This design was run with modified .lib files in place of the original ASAP7 PDK's. Gate delays, capacitances and power were changed (see the excerpt below), so these are not the results of the original ASAP7. The PDK's .lef, .gds and wire RC files are unchanged.

## src/rtl/uart_pkg.sv

```systemverilog
// Shared types and helpers for the parametrised UART transmitter.
package uart_pkg;

  localparam int unsigned MAX_DATA_WIDTH = 9;

  localparam logic PAR_EVEN = 1'b0;
  localparam logic PAR_ODD  = 1'b1;

  typedef enum logic [2:0] {
    IDLE,
    START,
    DATA,
    PARITY,
    STOP
  } tx_state_e;

  // Parity over a zero-extended word; zero padding does not change the XOR.
  function automatic logic par_bit(input logic [MAX_DATA_WIDTH-1:0] data, input logic typ);
    logic p;
    p = ^data;
    case (typ)
      PAR_EVEN: par_bit = p;
      PAR_ODD:  par_bit = ~p;
      default:  par_bit = p;
    endcase
  endfunction

endpackage

```

## src/rtl/uart_tx_param_if.sv

```systemverilog
// Word handshake between the producer (register file / FIFO) and the transmitter.
interface uart_tx_param_if #(
  parameter int unsigned DATA_WIDTH = 8
) ();

  logic [DATA_WIDTH-1:0] P_DATA;
  logic                  DATA_Valid;
  logic                  DATA_Ready;

  modport master (output P_DATA, output DATA_Valid, input DATA_Ready);
  modport slave  (input P_DATA, input DATA_Valid, output DATA_Ready);

endinterface

```

## src/rtl/uart_baud_cnt.sv

```systemverilog
// Per-bit down counter: reloaded at each bit start, flags the last clock of the bit.
module uart_baud_cnt #(
  parameter int unsigned PRESCALE_WIDTH = 16
) (
  input  logic                      CLK,
  input  logic                      RST,
  input  logic                      load,
  input  logic [PRESCALE_WIDTH-1:0] bitlen,
  output logic                      bit_end,
  output logic                      end_next_c
);

  logic [PRESCALE_WIDTH-1:0] cnt;
  logic [PRESCALE_WIDTH-1:0] cnt_n;

  // Counts down to 1 and parks at 0 when idle; only a reload raises it.
  always_comb begin
    cnt_n = cnt;
    if (load) begin
      cnt_n = bitlen;
    end else if (cnt != '0) begin
      cnt_n = cnt - PRESCALE_WIDTH'(1);
    end
  end

  assign end_next_c = (cnt_n == PRESCALE_WIDTH'(1));

  always_ff @(posedge CLK) begin
    if (RST) begin
      cnt     <= '0;
      bit_end <= 1'b0;
    end else begin
      cnt     <= cnt_n;
      bit_end <= end_next_c;
    end
  end

endmodule

```

## src/rtl/uart_tx_param.sv

```systemverilog
// UART transmitter with holding register, runtime prescaler, optional parity and
// second stop bit; frames run back-to-back while the holding register stays fed.
module uart_tx_param
  import uart_pkg::*;
#(
  parameter int unsigned DATA_WIDTH     = 8,
  parameter int unsigned PRESCALE_WIDTH = 16
) (
  input  logic                      CLK,
  input  logic                      RST,
  input  logic                      PAR_EN,
  input  logic                      PAR_TYP,
  input  logic                      STOP2,
  input  logic [PRESCALE_WIDTH-1:0] PRESCALE,
  uart_tx_param_if.slave            bus,
  output logic                      TX_OUT,
  output logic                      busy,
  output logic                      FRAME_DONE
);

  localparam int unsigned IDX_W = (DATA_WIDTH > 1) ? $clog2(DATA_WIDTH) : 1;
  localparam logic [IDX_W-1:0] LAST_IDX = IDX_W'(DATA_WIDTH - 1);

  tx_state_e state;
  tx_state_e state_n;

  logic                      hold_full;
  logic [DATA_WIDTH-1:0]     hold_data;
  logic [DATA_WIDTH-1:0]     shift;
  logic [IDX_W-1:0]          bit_idx;
  logic [IDX_W-1:0]          bit_idx_n;
  logic                      stop_idx;
  logic                      stop_idx_n;
  logic                      par_en_q;
  logic                      stop2_q;
  logic                      par_q;
  logic [PRESCALE_WIDTH-1:0] bitlen_q;
  logic [PRESCALE_WIDTH-1:0] bitlen_in_c;
  logic [PRESCALE_WIDTH-1:0] bitlen_sel_c;

  logic accept_c;
  logic load_word_c;
  logic baud_load_c;
  logic shift_en_c;
  logic tx_n;
  logic done_n;
  logic bit_end;
  logic end_next_c;

  assign bus.DATA_Ready = ~hold_full & ~RST;
  assign accept_c       = bus.DATA_Valid & bus.DATA_Ready;

  // A prescale of zero behaves as one clock per bit.
  assign bitlen_in_c  = (PRESCALE == '0) ? PRESCALE_WIDTH'(1) : PRESCALE;
  assign bitlen_sel_c = load_word_c ? bitlen_in_c : bitlen_q;

  uart_baud_cnt #(
    .PRESCALE_WIDTH (PRESCALE_WIDTH)
  ) u_baud (
    .CLK        (CLK),
    .RST        (RST),
    .load       (baud_load_c),
    .bitlen     (bitlen_sel_c),
    .bit_end    (bit_end),
    .end_next_c (end_next_c)
  );

  always_ff @(posedge CLK) begin
    if (RST) begin
      state <= IDLE;
    end else begin
      state <= state_n;
    end
  end

  // Next state plus next values of the registered line outputs.
  always_comb begin
    state_n     = state;
    bit_idx_n   = bit_idx;
    stop_idx_n  = stop_idx;
    tx_n        = TX_OUT;
    load_word_c = 1'b0;
    baud_load_c = 1'b0;
    shift_en_c  = 1'b0;

    case (state)
      IDLE: begin
        tx_n = 1'b1;
        if (hold_full) begin
          load_word_c = 1'b1;
          baud_load_c = 1'b1;
          state_n     = START;
          tx_n        = 1'b0;
        end
      end
      START: begin
        if (bit_end) begin
          state_n     = DATA;
          baud_load_c = 1'b1;
          shift_en_c  = 1'b1;
          bit_idx_n   = '0;
          tx_n        = shift[0];
        end
      end
      DATA: begin
        if (bit_end) begin
          baud_load_c = 1'b1;
          if (bit_idx == LAST_IDX) begin
            if (par_en_q) begin
              state_n = PARITY;
              tx_n    = par_q;
            end else begin
              state_n    = STOP;
              stop_idx_n = 1'b0;
              tx_n       = 1'b1;
            end
          end else begin
            bit_idx_n  = bit_idx + IDX_W'(1);
            shift_en_c = 1'b1;
            tx_n       = shift[0];
          end
        end
      end
      PARITY: begin
        if (bit_end) begin
          state_n     = STOP;
          baud_load_c = 1'b1;
          stop_idx_n  = 1'b0;
          tx_n        = 1'b1;
        end
      end
      STOP: begin
        if (bit_end) begin
          if (stop_idx != stop2_q) begin
            stop_idx_n  = 1'b1;
            baud_load_c = 1'b1;
          end else if (hold_full) begin
            state_n     = START;
            load_word_c = 1'b1;
            baud_load_c = 1'b1;
            tx_n        = 1'b0;
          end else begin
            state_n = IDLE;
            tx_n    = 1'b1;
          end
        end
      end
      default: begin
        state_n = IDLE;
        tx_n    = 1'b1;
      end
    endcase

    // Pulse lands on the last clock of the final stop bit.
    done_n = (state_n == STOP) && (stop_idx_n == stop2_q) && end_next_c;
  end

  always_ff @(posedge CLK) begin
    if (RST) begin
      bit_idx    <= '0;
      stop_idx   <= 1'b0;
      TX_OUT     <= 1'b1;
      busy       <= 1'b0;
      FRAME_DONE <= 1'b0;
    end else begin
      bit_idx    <= bit_idx_n;
      stop_idx   <= stop_idx_n;
      TX_OUT     <= tx_n;
      busy       <= (state_n != IDLE);
      FRAME_DONE <= done_n;
    end
  end

  // Holding register, shift register and per-frame configuration snapshot.
  always_ff @(posedge CLK) begin
    if (RST) begin
      hold_full <= 1'b0;
      hold_data <= '0;
      shift     <= '0;
      par_en_q  <= 1'b0;
      stop2_q   <= 1'b0;
      par_q     <= 1'b0;
      bitlen_q  <= PRESCALE_WIDTH'(1);
    end else begin
      hold_full <= (hold_full & ~load_word_c) | accept_c;
      if (accept_c) begin
        hold_data <= bus.P_DATA;
      end
      if (load_word_c) begin
        shift    <= hold_data;
        par_en_q <= PAR_EN;
        stop2_q  <= STOP2;
        par_q    <= par_bit(MAX_DATA_WIDTH'(hold_data), PAR_TYP);
        bitlen_q <= bitlen_in_c;
      end else if (shift_en_c) begin
        shift <= shift >> 1;
      end
    end
  end

endmodule

```

## src/flat_wrapper.sv

```systemverilog
// flat-port wrapper written by rule: the top's interface ports become plain ports
module uart_tx_param_flat import uart_pkg::*;
#(
  parameter int unsigned DATA_WIDTH     = 8,
  parameter int unsigned PRESCALE_WIDTH = 16
)
  (CLK, RST, PAR_EN, PAR_TYP, STOP2, PRESCALE, TX_OUT, busy, FRAME_DONE, bus_P_DATA, bus_DATA_Valid, bus_DATA_Ready);
  uart_tx_param_if #(.DATA_WIDTH(DATA_WIDTH)) bus_i ();
  input  logic CLK;
  input  logic RST;
  input  logic PAR_EN;
  input  logic PAR_TYP;
  input  logic STOP2;
  input  logic [PRESCALE_WIDTH-1:0] PRESCALE;
  output logic TX_OUT;
  output logic busy;
  output logic FRAME_DONE;
  input wire logic [$bits(bus_i.P_DATA)-1:0] bus_P_DATA;
  input wire logic [$bits(bus_i.DATA_Valid)-1:0] bus_DATA_Valid;
  output wire logic [$bits(bus_i.DATA_Ready)-1:0] bus_DATA_Ready;
  assign bus_i.P_DATA = bus_P_DATA;
  assign bus_i.DATA_Valid = bus_DATA_Valid;
  assign bus_DATA_Ready = bus_i.DATA_Ready;
  uart_tx_param #(.DATA_WIDTH(DATA_WIDTH), .PRESCALE_WIDTH(PRESCALE_WIDTH)) u_core (.CLK(CLK), .RST(RST), .PAR_EN(PAR_EN), .PAR_TYP(PAR_TYP), .STOP2(STOP2), .PRESCALE(PRESCALE), .bus(bus_i), .TX_OUT(TX_OUT), .busy(busy), .FRAME_DONE(FRAME_DONE));
endmodule
```

## config.mk

```make
export PLATFORM = asap7
export DESIGN_NAME = uart_tx_param_flat
export DESIGN_NICKNAME = d
export VERILOG_FILES = /design/src/rtl/uart_pkg.sv /design/src/rtl/uart_tx_param_if.sv /design/src/rtl/uart_baud_cnt.sv /design/src/rtl/uart_tx_param.sv /design/src/flat_wrapper.sv
export SDC_FILE = /design/constraint.sdc
export NUM_CORES = 1
export LEC_CHECK = 0
export BC_NLDM_LIB_FILES = /design/modified/asap7sc7p5t_AO_RVT_FF_nldm_211120.lib /design/modified/asap7sc7p5t_INVBUF_RVT_FF_nldm_220122.lib /design/modified/asap7sc7p5t_OA_RVT_FF_nldm_211120.lib /design/modified/asap7sc7p5t_SIMPLE_RVT_FF_nldm_211120.lib /design/modified/asap7sc7p5t_SEQ_RVT_FF_nldm_220123.lib
export BUFFER_PORTS_ARGS = -buffer_cell BUFx2_ASAP7_75t_R
export CORE_UTILIZATION = 49
export CORNER = BC
export CTS_CLUSTER_SIZE = 30
export DETAILED_ROUTE_END_ITERATION = 16
export PLACE_DENSITY = 0.72
export SLEW_MARGIN = 20
export SYNTH_ARGS = -nofsm -noshare
export SYNTH_HDL_FRONTEND = slang
export SYNTH_SLANG_ARGS = --single-unit
```

## constraint.sdc

```tcl
# times in ps, capacitances in fF
create_clock -name CLK -period 450 [get_ports CLK]
set_clock_uncertainty 15 [all_clocks]
set_input_delay 90 -clock CLK [delete_from_list [all_inputs] [get_ports CLK]]
set_output_delay 90 -clock CLK [all_outputs]
set_load 1 [all_outputs]
```

## asap7_excerpts/config.mk

```make
# Some lines of asap7/config.mk
# A value set with ?= is a default, which the design's own settings replace.
export DONT_USE_CELLS          = *x1p*_ASAP7* *xp*_ASAP7*
export DONT_USE_CELLS          += SDF* ICG*
export IO_PLACER_H             ?= M4
export IO_PLACER_V             ?= M5
export PLACE_DENSITY ?= 0.60
export MIN_ROUTING_LAYER       ?= M2
export MIN_CLK_ROUTING_LAYER   ?= M4
export MAX_ROUTING_LAYER       ?= M7
```

## asap7_excerpts/tech.lef

```lef
# Some lines of asap7/lef/asap7_tech_1x_201209.lef
LAYER M2
  TYPE ROUTING ;
  DIRECTION HORIZONTAL ;
  WIDTH 0.018 ;
  PITCH 0.045 0.036 ;
END M2
LAYER M3
  TYPE ROUTING ;
  DIRECTION VERTICAL ;
  PITCH 0.036 ;
  WIDTH 0.018 ;
END M3
LAYER M4
  TYPE ROUTING ;
  DIRECTION HORIZONTAL ;
  PITCH 0.048 ;
  WIDTH 0.024 ;
END M4
LAYER M5
  TYPE ROUTING ;
  DIRECTION VERTICAL ;
  PITCH 0.048 ;
  WIDTH 0.024 ;
END M5
LAYER M6
  TYPE ROUTING ;
  DIRECTION HORIZONTAL ;
  PITCH 0.064 ;
  WIDTH 0.032 ;
END M6
LAYER M7
  TYPE ROUTING ;
  DIRECTION VERTICAL ;
  PITCH 0.064 ;
  WIDTH 0.032 ;
  TYPE ROUTING ;
  DIRECTION VERTICAL ;
END M7
# Some lines of asap7/lef/asap7sc7p5t_28_R_1x_220121a.lef
SITE asap7sc7p5t
  CLASS CORE ;
  SIZE 0.054 BY 0.270 ;
END asap7sc7p5t
```

## asap7_excerpts/setRC.tcl

```tcl
# Some lines of asap7/setRC.tcl
# Resistance in kohm and capacitance in fF, per um of wire. Final timing uses extracted values instead.
set_layer_rc -layer M2 -resistance 4.62311E-02 -capacitance 1.84542E-01
set_layer_rc -layer M3 -resistance 3.63251E-02 -capacitance 1.53955E-01
set_layer_rc -layer M4 -resistance 2.03083E-02 -capacitance 1.89434E-01
set_layer_rc -layer M5 -resistance 1.93005E-02 -capacitance 1.71593E-01
set_layer_rc -layer M6 -resistance 1.18619E-02 -capacitance 1.76146E-01
set_layer_rc -layer M7 -resistance 1.25311E-02 -capacitance 1.47030E-01
set_wire_rc -signal -resistance 3.23151E-02 -capacitance 1.73323E-01
set_wire_rc -clock -resistance 5.13971E-02 -capacitance 1.44549E-01
```

## asap7_excerpts/modified/cells.lib

```liberty
/* Modified .lib (not the original ASAP7 values) */
/* Excerpt of the modified library that the flow read. It holds, for a selection of cell families,
   the type with the most total area after synthesis of run 1. It also covers part of the worst
   setup path after layout of run 1. Delay tables are given for some arcs of that path, cut to the
   rows and columns near its slews and loads. Of an arc's conditions, only those that set its delay
   on the path are kept. Further tables are examples, with their first few index points only. All
   files have the units and conditions of the first. Everything else is left out. */
/* /design/modified/asap7sc7p5t_AO_RVT_FF_nldm_211120.lib (modified) */
library (asap7sc7p5t_AO_RVT_FF_nldm_211120) {
  delay_model : table_lookup;
  capacitive_load_unit (1,ff);
  leakage_power_unit : "1pW";
  time_unit : "1ps";
  voltage_unit : "1V";
  nom_voltage : 0.77;
  lu_table_template (delay_template_7x7_x1) {
    variable_1 : input_net_transition;
    variable_2 : total_output_net_capacitance;
  }
  power_lut_template (power_template_7x7_x1) {
    variable_1 : input_transition_time;
    variable_2 : total_output_net_capacitance;
  }
  cell (AO21x1_ASAP7_75t_R) {
    area : 0.08748;
    leakage_power () {
      value : 75.4539;
    }
    pin (Y) {
      direction : output;
      function : "(A1 * A2) + (B)";
      internal_power () {
        related_pin : "B";
        when : "(!A1 * !A2)";
        rise_power (power_template_7x7_x1) {
          index_1 ("5, 10, 20");
          index_2 ("0.72, 1.44, 2.88");
          values ( \
            "0.110861, 0.116076, 0.120599", \
            "0.105538, 0.10983, 0.114511", \
            "0.102421, 0.106311, 0.111255" \
          );
        }
      }
    }
    pin (A1) {
      direction : input;
      capacitance : 0.675809;
    }
    pin (A2) {
      direction : input;
      capacitance : 0.691249;
    }
    pin (B) {
      direction : input;
      capacitance : 0.691565;
    }
  }
  cell (AO32x1_ASAP7_75t_R) {
    area : 0.11664;
    pin (Y) {
      direction : output;
      function : "(A1 * A2 * A3) + (B1 * B2)";
      timing () {
        related_pin : "A3";
        timing_sense : positive_unate;
        timing_type : combinational;
        when : "(A1 * A2 * B1 * !B2)";
        cell_fall (delay_template_7x7_x1) {
          index_1 ("20, 40, 80");
          index_2 ("2.88, 5.76, 11.52");
          values ( \
            "36.1464, 44.3407, 59.6987", \
            "40.9658, 49.1865, 64.555", \
            "48.7445, 57.089, 72.5183" \
          );
        }
      }
    }
    pin (A1) {
      direction : input;
      capacitance : 0.605967;
    }
    pin (A2) {
      direction : input;
      capacitance : 0.512013;
    }
    pin (A3) {
      direction : input;
      capacitance : 0.564018;
    }
    pin (B1) {
      direction : input;
      capacitance : 0.529641;
    }
    pin (B2) {
      direction : input;
      capacitance : 0.482967;
    }
  }
}
/* /design/modified/asap7sc7p5t_INVBUF_RVT_FF_nldm_220122.lib (modified) */
library (asap7sc7p5t_INVBUF_RVT_FF_nldm_211120) {
  lu_table_template (delay_template_7x7_x1) {
    variable_1 : input_net_transition;
    variable_2 : total_output_net_capacitance;
  }
  cell (BUFx2_ASAP7_75t_R) {
    area : 0.0729;
    leakage_power () {
      value : 80.8901;
    }
    pin (Y) {
      direction : output;
      function : "A";
    }
    pin (A) {
      direction : input;
      capacitance : 0.473174;
    }
  }
  cell (BUFx3_ASAP7_75t_R) {
    area : 0.08748;
    pin (Y) {
      direction : output;
      function : "A";
      timing () {
        related_pin : "A";
        timing_sense : positive_unate;
        timing_type : combinational;
        cell_fall (delay_template_7x7_x1) {
          index_1 ("20, 40, 80, 160");
          index_2 ("5.76, 11.52");
          values ( \
            "36.881, 45.2546", \
            "45.2898, 53.8281", \
            "57.0633, 65.8019", \
            "73.3353, 82.5536" \
          );
        }
      }
    }
    pin (A) {
      direction : input;
      capacitance : 0.568681;
    }
  }
  cell (INVx1_ASAP7_75t_R) {
    area : 0.04374;
    leakage_power () {
      value : 35.5517;
    }
    pin (Y) {
      direction : output;
      function : "!A";
      timing () {
        related_pin : "A";
        timing_sense : negative_unate;
        timing_type : combinational;
        cell_rise (delay_template_7x7_x1) {
          index_1 ("5, 10, 20");
          index_2 ("0.72, 1.44, 2.88");
          values ( \
            "8.85466, 12.2215, 18.8144", \
            "11.3745, 15.0885, 21.6517", \
            "14.9405, 19.8739, 27.6478" \
          );
        }
      }
    }
    pin (A) {
      direction : input;
      capacitance : 0.608507;
    }
  }
}
/* /design/modified/asap7sc7p5t_OA_RVT_FF_nldm_211120.lib (modified) */
library (asap7sc7p5t_OA_RVT_FF_nldm_211120) {
  lu_table_template (delay_template_7x7_x1) {
    variable_1 : input_net_transition;
    variable_2 : total_output_net_capacitance;
  }
  power_lut_template (power_template_7x7_x1) {
    variable_1 : input_transition_time;
    variable_2 : total_output_net_capacitance;
  }
  cell (OA211x2_ASAP7_75t_R) {
    area : 0.11664;
    leakage_power () {
      value : 142.831;
    }
    pin (Y) {
      direction : output;
      function : "(A1 * B * C) + (A2 * B * C)";
      internal_power () {
        related_pin : "C";
        when : "(!A1 * A2 * B)";
        rise_power (power_template_7x7_x1) {
          index_1 ("5, 10");
          index_2 ("1.44, 2.88, 5.76");
          values ( \
            "0.304757, 0.312724, 0.324987", \
            "0.301931, 0.309629, 0.321997" \
          );
        }
      }
    }
    pin (A1) {
      direction : input;
      capacitance : 0.519519;
    }
    pin (A2) {
      direction : input;
      capacitance : 0.547602;
    }
    pin (B) {
      direction : input;
      capacitance : 0.419536;
    }
    pin (C) {
      direction : input;
      capacitance : 0.429371;
    }
  }
  cell (OAI21x1_ASAP7_75t_R) {
    area : 0.11664;
    pin (Y) {
      direction : output;
      function : "(!A1 * !A2) + (!B)";
      timing () {
        related_pin : "B";
        timing_sense : negative_unate;
        timing_type : combinational;
        when : "(!A1 * A2)";
        cell_fall (delay_template_7x7_x1) {
          index_1 ("40, 80");
          index_2 ("2.88, 5.76, 11.52");
          values ( \
            "34.6492, 48.0064, 69.5025", \
            "44.0524, 61.3123, 89.2471" \
          );
        }
      }
    }
    pin (A1) {
      direction : input;
      capacitance : 1.18964;
    }
    pin (A2) {
      direction : input;
      capacitance : 1.03576;
    }
    pin (B) {
      direction : input;
      capacitance : 1.32373;
    }
  }
}
/* /design/modified/asap7sc7p5t_SIMPLE_RVT_FF_nldm_211120.lib (modified) */
library (asap7sc7p5t_SIMPLE_RVT_FF_nldm_250407) {
  lu_table_template (delay_template_7x7) {
    variable_1 : input_net_transition;
    variable_2 : total_output_net_capacitance;
  }
  cell (AND3x1_ASAP7_75t_R) {
    area : 0.08748;
    cell_leakage_power : 70.9305;
    leakage_power () {
      value : 70.9305;
    }
    pin (Y) {
      direction : output;
      function : "(A * B * C)";
    }
    pin (A) {
      direction : input;
      capacitance : 0.783986;
    }
    pin (B) {
      direction : input;
      capacitance : 0.734936;
    }
    pin (C) {
      direction : input;
      capacitance : 0.7745;
    }
  }
  cell (AND5x2_ASAP7_75t_R) {
    area : 0.2916;
    pin (Y) {
      direction : output;
      function : "(A * B * C * D * E)";
      timing () {
        related_pin : "C";
        timing_sense : positive_unate;
        timing_type : combinational;
        cell_rise (delay_template_7x7) {
          index_1 ("20, 40, 80");
          index_2 ("5.76, 11.52");
          values ( \
            "71.7076, 89.2185", \
            "77.1689, 94.8603", \
            "84.7741, 102.801" \
          );
        }
      }
    }
    pin (A) {
      direction : input;
      capacitance : 1.30396;
    }
    pin (B) {
      direction : input;
      capacitance : 1.24632;
    }
    pin (C) {
      direction : input;
      capacitance : 1.28447;
    }
    pin (D) {
      direction : input;
      capacitance : 1.24451;
    }
    pin (E) {
      direction : input;
      capacitance : 1.23044;
    }
  }
  cell (NAND2x1_ASAP7_75t_R) {
    area : 0.08748;
    cell_leakage_power : 96.3901;
    leakage_power () {
      value : 96.3901;
    }
    pin (Y) {
      direction : output;
      function : "(!A) + (!B)";
      timing () {
        related_pin : "A";
        timing_sense : negative_unate;
        timing_type : combinational;
        cell_rise (delay_template_7x7) {
          index_1 ("5, 10");
          index_2 ("0.72, 1.44, 2.88");
          values ( \
            "8.29779, 10.4402, 14.6048", \
            "10.0516, 12.2068, 16.3997" \
          );
        }
      }
    }
    pin (A) {
      direction : input;
      capacitance : 0.992662;
    }
    pin (B) {
      direction : input;
      capacitance : 0.994106;
    }
  }
  cell (NOR2x1_ASAP7_75t_R) {
    area : 0.08748;
    cell_leakage_power : 59.176;
    leakage_power () {
      value : 59.176;
    }
    pin (Y) {
      direction : output;
      function : "(!A * !B)";
      timing () {
        related_pin : "A";
        timing_sense : negative_unate;
        timing_type : combinational;
        cell_rise (delay_template_7x7) {
          index_1 ("5, 10");
          index_2 ("0.72, 1.44");
          values ( \
            "9.19834, 11.7593", \
            "10.8506, 13.4933" \
          );
        }
      }
    }
    pin (A) {
      direction : input;
      capacitance : 0.871552;
    }
    pin (B) {
      direction : input;
      capacitance : 0.883352;
    }
  }
  cell (OR3x1_ASAP7_75t_R) {
    area : 0.08748;
    cell_leakage_power : 60.4296;
    leakage_power () {
      value : 60.4296;
    }
    pin (Y) {
      direction : output;
      function : "(A) + (B) + (C)";
    }
    pin (A) {
      direction : input;
      capacitance : 0.68638;
    }
    pin (B) {
      direction : input;
      capacitance : 0.643846;
    }
    pin (C) {
      direction : input;
      capacitance : 0.678581;
    }
  }
  cell (OR3x4_ASAP7_75t_R) {
    area : 0.13122;
    pin (Y) {
      direction : output;
      function : "(A) + (B) + (C)";
      timing () {
        related_pin : "B";
        timing_sense : positive_unate;
        timing_type : combinational;
        cell_fall (delay_template_7x7) {
          index_1 ("20, 40");
          index_2 ("2.88, 5.76");
          values ( \
            "43.6322, 47.6248", \
            "49.1367, 53.1183" \
          );
        }
      }
    }
    pin (A) {
      direction : input;
      capacitance : 0.687169;
    }
    pin (B) {
      direction : input;
      capacitance : 0.643976;
    }
    pin (C) {
      direction : input;
      capacitance : 0.674388;
    }
  }
  cell (XNOR2x2_ASAP7_75t_R) {
    area : 0.16038;
    cell_leakage_power : 231.548;
    leakage_power () {
      value : 231.548;
    }
    pin (Y) {
      direction : output;
      function : "(A * B) + (!A * !B)";
      timing () {
        related_pin : "A";
        timing_sense : non_unate;
        timing_type : combinational;
        cell_rise (delay_template_7x7) {
          index_1 ("5, 10");
          index_2 ("1.44, 2.88, 5.76");
          values ( \
            "23.6382, 26.2231, 30.8638", \
            "24.9554, 27.5464, 32.1824" \
          );
        }
      }
    }
    pin (A) {
      direction : input;
      capacitance : 1.0606;
    }
    pin (B) {
      direction : input;
      capacitance : 0.994053;
    }
  }
}
/* /design/modified/asap7sc7p5t_SEQ_RVT_FF_nldm_220123.lib (modified) */
library (asap7sc7p5t_SEQ_RVT_FF_nldm_220123) {
  lu_table_template (delay_template_7x7) {
    variable_1 : input_net_transition;
    variable_2 : total_output_net_capacitance;
  }
  power_lut_template (passive_power_template_7x1) {
    variable_1 : input_transition_time;
  }
  cell (DFFHQNx1_ASAP7_75t_R) {
    area : 0.2916;
    leakage_power () {
      value : 159.74;
    }
    pin (QN) {
      direction : output;
      function : "IQN";
      timing () {
        related_pin : "CLK";
        timing_sense : non_unate;
        timing_type : rising_edge;
        cell_rise (delay_template_7x7) {
          index_1 ("40, 80, 160");
          index_2 ("5.76, 11.52, 23.04");
          values ( \
            "74.9671, 95.0727, 133.387", \
            "81.0481, 101.141, 139.471", \
            "88.9489, 109.06, 147.391" \
          );
        }
      }
    }
    pin (CLK) {
      direction : input;
      capacitance : 0.642072;
      internal_power () {
        when : "(!D * !QN)";
        fall_power (passive_power_template_7x1) {
          index_1 ("5, 10, 20");
          values ( \
            "0.715339, 0.709565, 0.704426" \
          );
        }
      }
    }
    pin (D) {
      direction : input;
      capacitance : 0.76426;
    }
    ff (IQN,IQNN) {
      clocked_on : "CLK";
      next_state : "!D";
    }
  }
}
```

The following results are with the modified .lib, not the original.
## The excerpt's cells in the synthesized netlist of run 1

Instances and area:

| cell type | number | area of all instances (µm²) |
|---|---|---|
| DFFHQNx1 | 63 | 18.371 |
| OA211x2 | 23 | 2.683 |
| AO21x1 | 29 | 2.537 |
| NOR2x1 | 29 | 2.537 |
| OR3x1 | 27 | 2.362 |
| AND3x1 | 26 | 2.274 |
| NAND2x1 | 26 | 2.274 |
| BUFx2 | 21 | 1.531 |
| INVx1 | 28 | 1.225 |
| AND5x2 | 4 | 1.166 |
| XNOR2x2 | 7 | 1.123 |
| OAI21x1 | 9 | 1.050 |
| BUFx3 | 3 | 0.262 |
| OR3x4 | 2 | 0.262 |
| AO32x1 | 2 | 0.233 |
| other types (24) | 101 | 12.203 |
| all cells | 400 | 52.094 |

## Slew, load and delay along the final worst setup path of run 1

With extracted wires. A load is pins plus wire; the timer also models wire resistance, so a delay can differ from the table's value at that load.

- Path type: flip-flop to flip-flop
- Launch clock arrival: 82.7 ps

Arcs:

| cell type | arc | edge in and out | input wire delay (ps) | input slew (ps) | fanout | load capacitance (fF) | arc delay (ps) | output arrival (ps) |
|---|---|---|---|---|---|---|---|---|
| DFFHQNx1 | CLK -> QN | rise -> rise | 0.0 | 47.6 | 7 | 7.25 | 81.1 | 163.7 |
| OAI21x1 | B -> Y | rise -> fall | 0.6 | 65.3 | 3 | 3.26 | 42.6 | 206.9 |
| AO32x1 | A3 -> Y | fall -> fall | 0.1 | 54.3 | 8 | 5.96 | 52.0 | 259.0 |
| BUFx3 | A -> Y | fall -> fall | 0.8 | 40.2 | 8 | 8.35 | 47.8 | 307.6 |
| OR3x4 | B -> Y | fall -> fall | 1.9 | 34.3 | 1 | 1.47 | 45.6 | 355.0 |
| OAI21x1 | B -> Y | fall -> rise | 0.1 | 14.3 | 2 | 2.25 | 16.8 | 371.9 |
| AND5x2 | C -> Y | rise -> rise | 0.1 | 40.3 | 2 | 1.70 | 64.7 | 436.8 |
| AND4x2 | C -> Y | rise -> rise | 0.1 | 25.6 | 1 | 1.10 | 54.3 | 491.2 |

- Arrival: 491.3 ps
- Required time: 502.8 ps
- Path slack: 11.5 ps

The following results are with the modified .lib, not the original.
==> results.sh, run 1 <==
export IMPL_synth_largest_area_cell="DFFHQNx1"
export IMPL_min_period_ps=439
export IMPL_synth_seq_cells=63
export IMPL_worst_slack_ps=11.5
export IMPL_ir_drop_v=0.00544
export IMPL_postLayoutCoreUtil_pct=56.7
export IMPL_hold_viol_final=0
export IMPL_root_buffer="BUFx2"
export IMPL_die_w_um=12.3
export IMPL_power_per_cell_area_mw_per_mm2=13000
export IMPL_total_power_mw=0.755
export IMPL_dieArea_um2=152
export IMPL_avgRoutedWirePerCell_um=1.87
export IMPL_slew_viol_final=0
export IMPL_grt_pass1_vias=3439
export IMPL_cp_required_ps=503
export IMPL_crit_path_frequent_cell="OAI21x1"
export IMPL_leakage_nw=40.1
export IMPL_numCtsBuffers=9
export IMPL_grt_first_pass_wirelength_um=1590
export IMPL_whs_ps=29.2
export IMPL_synth_fa_ha_area_share_pct=0
export IMPL_syn_to_final_growth_pct=11.5
export IMPL_hp_class="in -> reg"
export IMPL_place_gp_congestion=0.587
export IMPL_critPathKind="reg -> reg"
export IMPL_vias=3755
export IMPL_final_instance_count_excl_fill=525
export IMPL_status="finished, final reports clean"
export IMPL_synth_compound_area_share_pct=23.4
export IMPL_clock_latency_ps=84
export IMPL_synth_seq_area_share_pct=35.3
export IMPL_ant_nets=0
export IMPL_nNetsFinal=476
export IMPL_cts_tree="done"
export IMPL_clock_sinks=63
export IMPL_max_cap_violations=0
export IMPL_critPathSlowestCell="DFFHQNx1"
export IMPL_tns_ps=0
export IMPL_worstPathArrival_ps=491
export IMPL_crit_chain="OAI21x1 > AO32x1 > BUFx3 > OR3x4 > OAI21x1 > AND5x2 > AND4x2"
export IMPL_rows=37
export IMPL_vias_per_cell=7.15
export IMPL_antenna_cells=0
export IMPL_holdBufCountCts=0
export IMPL_grt_use_total_pct=8.20
export IMPL_clk_pin_slew_ps=49
export IMPL_yosysTopAreaCellShare_pct=35.3
export IMPL_synthTopCellsByArea="DFFHQNx1 (35%), OA211x2 (5.1%), AO21x1 (4.9%), NOR2x1 (4.9%), OR3x1 (4.5%)"
export IMPL_start_kind="register"
export IMPL_dpl_cell_area_um2=56.4
export IMPL_h_tree_depth=3
export IMPL_rsz0062_at_grt="false"
export IMPL_setup_viol=0
export IMPL_synth_simple_area_share_pct=30.1
export IMPL_drive_gt1_share_pct=36.8
export IMPL_drc=0
export IMPL_start_util_pct=50.8
export IMPL_core_um2=102
export IMPL_critPathMaxFanout=8
export IMPL_synth_comb_area_leader="simple AND/OR/NAND/NOR gates"
export IMPL_design_area_um2=58.1
export IMPL_max_stage_delay_ps=81
export IMPL_ios=34
export IMPL_hpwl_um=750
export IMPL_synth_xor_area_share_pct=4.34
export IMPL_yosysUniqueCellTypes=39
export IMPL_synth_cells=400
export IMPL_grt_max_degree=37
export IMPL_end_kind="register"
export IMPL_fin_crit_sh_pct=97.4
export IMPL_timing_fmax_mhz=2280
export IMPL_ys_warn_count=1
export IMPL_clk_path_buf_depth=2
export IMPL_dp_slack_ps=12.5
export IMPL_routed_wl_um=984
export IMPL_grt_overflow=0
export IMPL_die_h_um=12.3
export IMPL_syn_cell_area_um2=52.1
export IMPL_worst_slew_pin_slew_ps=175
export IMPL_placed_cells=503
export IMPL_dr_pass1_iters=4
export IMPL_io_buffers=33
export IMPL_drt_iter0_markers=91
export IMPL_postSynthAreaPerCell_um2=0.130
export IMPL_synthesis_nets=430
export IMPL_slew_headroom_pct=45.2
sequential cells by signal, indices dropped and copies added, names as in the netlist:
signal and cells:
u_core.par_q 1, u_core.FRAME_DONE 1, u_core.stop2_q 1, u_core.stop_idx 1, u_core.bitlen_q 16, u_core.busy 1
u_core.state 3, u_core.bit_idx 3, u_core.hold_full 1, u_core.u_baud.bit_end 1, u_core.shift 8, u_core.par_en_q 1
u_core.hold_data 8, u_core.TX_OUT 1, u_core.u_baud.cnt 16
power by group:
part	internal (mW)	switching (mW)
sequential	0.246	0.0232
clock	0.0382	0.0888
combinational	0.210	0.148
total	0.494	0.260
cells by family (layout without fill, tap and decap cells):
family	after synthesis	after routing
buffers and inverters	57	108
xor gates and xnor gates	14	14
and+or+nand+nor	160	160
DFF	63	63
AOI/OAI and AO/OA	106	106
per-layer routing:
layer / up-vias / wire [µm] / global-route usage [%]
M2: 2020 / 411 / 19.4
M6: 0 / 0 / 0
M5: 0 / 30 / 2.80
M1: 1501 / - / -
M7: - / 0 / 0
M4: 33 / 74 / 1.99
M3: 201 / 467 / 15.8
cell usage after synthesis:
cell      count
OA211x2      23
OA221x2       2
AND5x2        4
INVx1        28
INVx2         1
AND3x1       26
AOI221x1      2
XOR2x2        6
BUFx2        21
BUFx4f        2
DFFHQNx1     63
AOI21x1      16
OR3x2         1
AND4x2        5
OR3x1        27
AND4x1        4
XOR2x1        1
BUFx3         3
AOI22x1       1
AO221x1       7
AND2x4        1
AOI211x1      3
AO21x2        1
AO21x1       29
NAND3x1       1
BUFx6f        2
NOR2x1       29
AND2x2       20
OR5x1         2
XNOR2x2       7
OR2x2         4
OA21x2       10
OR3x4         2
NAND2x1      26
AO32x1        2
NOR3x1        4
OAI21x1       9
OR4x1         4
OA22x2        1
critical path: cells and delay by family (launching register included):
family,cells,cell delay [ps]
simple gates,3,165
compound gates,3,111
flops,1,81
buf+inv,1,48
what timing repair did:
action,CTS,global route
resized for setup,0,1
setup buffers,0,6
endpoints found under the setup margin,0,1
layout by cell type, fill, tap and decap left out, drive strengths merged, types with 16 or more instances in the layout:
cell,synthesis,layout
BUF,28,72
DFFHQN,63,63
INV,29,36
AO21,30,30
OR3,30,30
NOR2,29,29
NAND2,26,26
AND3,26,26
OA211,23,23
AND2,21,21
AOI21,16,16
worst paths after layout:
path | from | endpoint | slack, ps | cells past startpoint
max | u_core.hold_full | u_core.FRAME_DONE | 11 | 7
min | bus_P_DATA[1] | u_core.hold_data[1] | 29 | 2
max reg2reg | u_core.hold_full | u_core.FRAME_DONE | 11 | 7
min reg2reg | u_core.bit_idx[2] | u_core.bit_idx[2] | 40 | 1
area by class of cell:
cell class | instances | area (µm²)
Multi-Input combinational cell | 280 | 30.1
Inverter | 29 | 1.28
Clock inverter | 7 | 0.467
Sequential cell | 63 | 18.4
Timing Repair Buffer | 63 | 5.03
Clock buffer | 9 | 0.656
Tap cell | 74 | 2.16
Fill cell | 538 | 44.4
No activity file was read; power rests on OpenSTA's default activity.
==> run 2, diff against run 1 <==
--- a/config.mk
+++ b/config.mk
@@ -11,7 +11,7 @@
 export CORNER = BC
 export CTS_CLUSTER_SIZE = 30
 export DETAILED_ROUTE_END_ITERATION = 16
-export PLACE_DENSITY = 0.72
+export PLACE_DENSITY = 0.66
 export SLEW_MARGIN = 20
 export SYNTH_ARGS = -nofsm -noshare
 export SYNTH_HDL_FRONTEND = slang
The following results are with the modified .lib, not the original.
==> results.sh, run 2 (synthesis results as in run 1) <==
export IMPL_syn_to_final_growth_pct=11.6
export IMPL_hpwl_um=761
export IMPL_grt_busiest_layer="M2"
export IMPL_setup_viol=0
export IMPL_die_w_um=12.3
export IMPL_ant_nets=0
export IMPL_dr_pass1_iters=4
export IMPL_grt_pass1_vias=3486
export IMPL_max_cap_violations=0
export IMPL_place_gp_congestion=0.594
export IMPL_critPathKind="reg -> reg"
export IMPL_ir_drop_v=0.00547
export IMPL_worst_slew_pin_slew_ps=182
export IMPL_drc=0
export IMPL_antenna_cells=0
export IMPL_final_cell_mix="DFFHQNx1 (63), BUFx2 (42), INVx1 (30)"
export IMPL_start_kind="register"
export IMPL_start_util_pct=50.8
export IMPL_clock_sinks=63
export IMPL_core_um2=102
export IMPL_vias=3715
export IMPL_slew_viol_final=0
export IMPL_rsz0062_at_grt="false"
export IMPL_holdBufCountCts=0
export IMPL_post_cts_resize_count=0
export IMPL_hold_viol_final=0
export IMPL_clock_latency_ps=83
export IMPL_timing_fmax_mhz=2260
export IMPL_drive_gt1_share_pct=36.6
export IMPL_h_tree_depth=3
export IMPL_grt_first_pass_wirelength_um=1600
export IMPL_m2_usage_pct=20.1
export IMPL_cts_tree="done"
export IMPL_use_m3_pct=15.3
export IMPL_fin_crit_sh_pct=98.1
export IMPL_io_buffers=33
export IMPL_drt_iter0_markers=78
export IMPL_slew_headroom_pct=43.1
export IMPL_critPathMaxFanout=8
export IMPL_rows=37
export IMPL_avgRoutedWirePerCell_um=1.87
export IMPL_layout_commonest_cell="DFFHQNx1"
export IMPL_grtUsagem4_pct=2.58
export IMPL_total_power_mw=0.745
export IMPL_cts_setup_buffers=0
export IMPL_tns_ps=0
export IMPL_routed_wl_um=981
export IMPL_min_period_ps=442
export IMPL_vias_per_cell=7.08
export IMPL_power_per_cell_area_mw_per_mm2=12800
export IMPL_clk_pin_slew_ps=47
export IMPL_grt_use_total_pct=8.25
export IMPL_top_regs="u_core.bitlen_q: 16 flops, u_core.u_baud.cnt: 16 flops"
export IMPL_clk_path_buf_depth=2
export IMPL_die_h_um=12.3
export IMPL_hp_class="in -> reg"
export IMPL_grt_max_degree=37
export IMPL_numCtsBuffers=9
export IMPL_worstPathArrival_ps=494
export IMPL_dieArea_um2=152
export IMPL_leakage_nw=40.1
export IMPL_status="finished, final reports clean"
export IMPL_cp_required_ps=502
export IMPL_grt_overflow=0
export IMPL_root_buffer="BUFx2"
export IMPL_ios=34
export IMPL_end_kind="register"
export IMPL_nNetsFinal=476
## run 2: cell types whose count changed in the layout (fill, tap and decap cells not counted)
cell / delta
INVx4: +2
BUFx3: -1
BUFx6f: +1
DFFHQNx1: +1
DFFHQNx2: -1
INVx3: -1
INVx6: -1
## run 2: path summary, 6_finish.rpt
check / start / slack, ps / end / cells past startpoint
hold / removal: bus_P_DATA[4] / 30 / u_core.hold_data[4] / 2
hold reg to reg: u_core.bit_idx[2] / 40 / u_core.bit_idx[2] / 1
setup / recovery: u_core.stop_idx / 8 / u_core.FRAME_DONE / 8
setup reg to reg: u_core.stop_idx / 8 / u_core.FRAME_DONE / 8
## run 2: final cells by class
class                   instances  area, µm²
fillers                       571       44.4
multi-input cells             280       30.1
flip-flops and latches         63       18.4
repair buffers                 63       5.09
well taps                      74       2.16
inverters                      29       1.28
clock buffers                   9      0.656
clock inverters                 7      0.452
## run 2: metrics by stage
step / hold slack [ps] / instance area [µm²] / instances / worst slack [ps] / util (%)
final: 30.3 / 58.1 / 525 / 8.49 / 56.7
after detailed placement: 36.4 / 57.0 / 509 / 9.81 / 55.6
after global placement: 37.2 / 57.0 / 509 / 16.1 / 55.6
after global routing: 21.6 / 58.1 / 525 / 0.443 / 56.7
after floorplan: 35.3 / 52.1 / 400 / 19.7 / -
after CTS: 28.2 / 58.1 / 525 / 6.56 / 56.7
## run 2: critical path, stage by stage (launching register included)
cell	delay (ps)
DFFHQNx1	63
XNOR2x2	35
OAI21x1	26
AO32x1	52
BUFx3	49
OR3x4	45
OAI21x1	17
AND5x2	65
AND4x2	54
## run 2: power breakdown
part / internal [mW] / switching (mW) / total (mW) / leakage (nW)
Combinational: 0.204 / 0.147 / 0.352 / 28.7
Clock: 0.0376 / 0.0870 / 0.125 / 0.666
Sequential: 0.246 / 0.0228 / 0.269 / 10.8
Total: 0.488 / 0.257 / 0.745 / 40.1
## run 2: per-layer routing
metal	vias to the layer above	part of all wire (%)	routed length, µm
M7	-	0	0
M6	0	0	0
M5	0	2.9	28
M4	33	7.2	71
M3	173	46	452
M2	2008	44	428
M1	1501	-	-
==> run 3, diff against run 2 <==
--- a/config.mk
+++ b/config.mk
@@ -12,6 +12,7 @@
 export CTS_CLUSTER_SIZE = 30
 export DETAILED_ROUTE_END_ITERATION = 16
 export PLACE_DENSITY = 0.66
+export SETUP_SLACK_MARGIN = 20.0
 export SLEW_MARGIN = 20
 export SYNTH_ARGS = -nofsm -noshare
 export SYNTH_HDL_FRONTEND = slang
The following results are with the modified .lib, not the original.
==> results.sh, run 3 (synthesis results as in run 1) <==
export IMPL_power_switching_mw=0.255
export IMPL_design_area_um2=59.0
export IMPL_syn_to_final_growth_pct=13.3
export IMPL_drive_gt1_share_pct=38.7
export IMPL_vias_per_cell=7.14
export IMPL_vias=3791
export IMPL_end_kind="register"
export IMPL_setup_viol=0
export IMPL_final_cell_mix="DFFHQNx1 (59), BUFx2 (42), BUFx3 (33)"
export IMPL_holdPathEnd="u_core.hold_data[0]"
export IMPL_worst_slew_pin_slew_ps=180
export IMPL_start_kind="register"
export IMPL_die_h_um=12.3
export IMPL_hp_start="bus_P_DATA[0]"
export IMPL_leakage_nw=41.5
export IMPL_clk_pin_slew_ps=45
export IMPL_layout_commonest_cell="DFFHQNx1"
export IMPL_critPathMaxFanout=5
export IMPL_r2r_end="u_core.FRAME_DONE"
export IMPL_grt_use_total_pct=8.35
export IMPL_slew_viol_final=0
export IMPL_rrSetupSlack_ps=18
export IMPL_status="finished, final reports clean"
export IMPL_switching_share_pct=33.7
export IMPL_whs_ps=32.2
export IMPL_io_buffers=33
export IMPL_numCtsBuffers=9
export IMPL_top_regs="u_core.bitlen_q: 16 flops, u_core.u_baud.cnt: 16 flops"
export IMPL_fin_crit_sh_pct=96.0
export IMPL_grt_pass1_vias=3496
export IMPL_grt_overflow=0
export IMPL_core_um2=102
export IMPL_dr_pass1_iters=4
export IMPL_power_per_cell_area_mw_per_mm2=12800
export IMPL_critPathKind="reg -> reg"
export IMPL_die_w_um=12.3
export IMPL_clock_sinks=63
export IMPL_p_int_mw=0.501
export IMPL_seqPwrFrac_pct=35.2
export IMPL_min_period_ps=432
export IMPL_holdBufCountCts=0
export IMPL_slew_headroom_pct=43.9
export IMPL_clk_path_buf_depth=2
export IMPL_grt_first_pass_wirelength_um=1630
export IMPL_rows=37
export IMPL_m3_length_um=485
export IMPL_drt_iter0_markers=113
export IMPL_ios=34
export IMPL_antenna_cells=0
export IMPL_root_buffer="BUFx2"
export IMPL_clock_latency_ps=82
export IMPL_cts_tree="done"
export IMPL_final_instance_count_excl_fill=531
export IMPL_max_cap_violations=0
export IMPL_h_tree_depth=3
export IMPL_grt_max_degree=37
export IMPL_drc=0
export IMPL_avgRoutedWirePerCell_um=1.91
export IMPL_place_gp_congestion=0.549
export IMPL_worst_slack_ps=17.9
export IMPL_tns_ps=0
export IMPL_start_util_pct=50.8
export IMPL_cp_required_ps=499
export IMPL_ir_drop_v=0.00460
export IMPL_dpl_cell_area_um2=56.8
export IMPL_wl_m4_um=81
export IMPL_dieArea_um2=152
export IMPL_clockPowerShare_pct=15.1
export IMPL_r2r_start="u_core.u_baud.cnt[4]"
export IMPL_dp_slack_ps=11.6
export IMPL_worst_r2r_path_depth=7
export IMPL_hpwl_um=775
export IMPL_rsz0062_at_grt="true"
export IMPL_nNetsFinal=484
export IMPL_ant_nets=0
export IMPL_worstPathArrival_ps=481
export IMPL_hp_class="in -> reg"
export IMPL_hold_viol_final=0
export IMPL_p_comb_share_pct=49.7
export IMPL_timing_fmax_mhz=2310
export IMPL_m2Wirelength_um=414
export IMPL_min_delay_path_depth=2
export IMPL_routed_wl_um=1020
export IMPL_placed_cells=507
run 3: routing by layer:
layer,GRT usage (%),vias to the layer above,part of all wire (%)
M7,0,-,0
M6,0,0,0
M5,3.13,0,3.3
M4,1.94,32,8.0
M3,16.1,200,48
M2,19.6,2044,41
M1,-,1515,-
run 3: cell type report:
cell class | instances | area, µm²
fillers | 548 | 43.5
clock buffers | 9 | 0.656
inverters | 29 | 1.28
multi-input cells | 280 | 30.3
clock inverters | 5 | 0.277
flip-flops and latches | 63 | 18.4
repair buffers | 71 | 5.90
well taps | 74 | 2.16
run 3: stage by stage:
stage | power (mW) | utilization (%)
2_1_floorplan | 0.576 | -
3_3_place_gp | 0.625 | 55.4
3_5_place_dp | 0.625 | 55.4
4_1_cts | 0.749 | 57.2
5_1_grt | 0.779 | 57.6
6_report | 0.756 | 57.6
run 3: worst max path at each step:
stage	to	start	slack, ps	cells past startpoint
finish	u_core.FRAME_DONE	u_core.u_baud.cnt[4]	18	7
global route	u_core.FRAME_DONE	u_core.u_baud.cnt[4]	11	8
CTS	u_core.FRAME_DONE	u_core.u_baud.cnt[8]	20	8
detailed placement	u_core.FRAME_DONE	u_core.u_baud.cnt[1]	12	7
global placement	u_core.FRAME_DONE	PRESCALE[8]	15	8
floorplan	u_core.FRAME_DONE	u_core.u_baud.cnt[2]	21	8
run 3: power groups by stage:
stage / Combinational (mW) / Clock [mW] / Sequential (mW)
global route: 0.388 / 0.123 / 0.268
floorplan: 0.300 / 0 / 0.276
finish: 0.376 / 0.114 / 0.266
CTS: 0.367 / 0.116 / 0.267
global placement: 0.350 / 0 / 0.276
detailed placement: 0.349 / 0 / 0.276
run 3: worst max-delay path, stage by stage (launching register included):
cell and delay (ps):
DFFHQNx1 66, AND4x2 64, AND2x4 43, AND4x2 62, XOR2x1 22, AO21x1 23, AND5x2 63, AND4x2 54
run 3: timing repair:
action	4_1_cts	5_1_grt
pin swaps	2	2
setup endpoints to repair	2	1
setup buffers	7	3
resized for setup	9	4
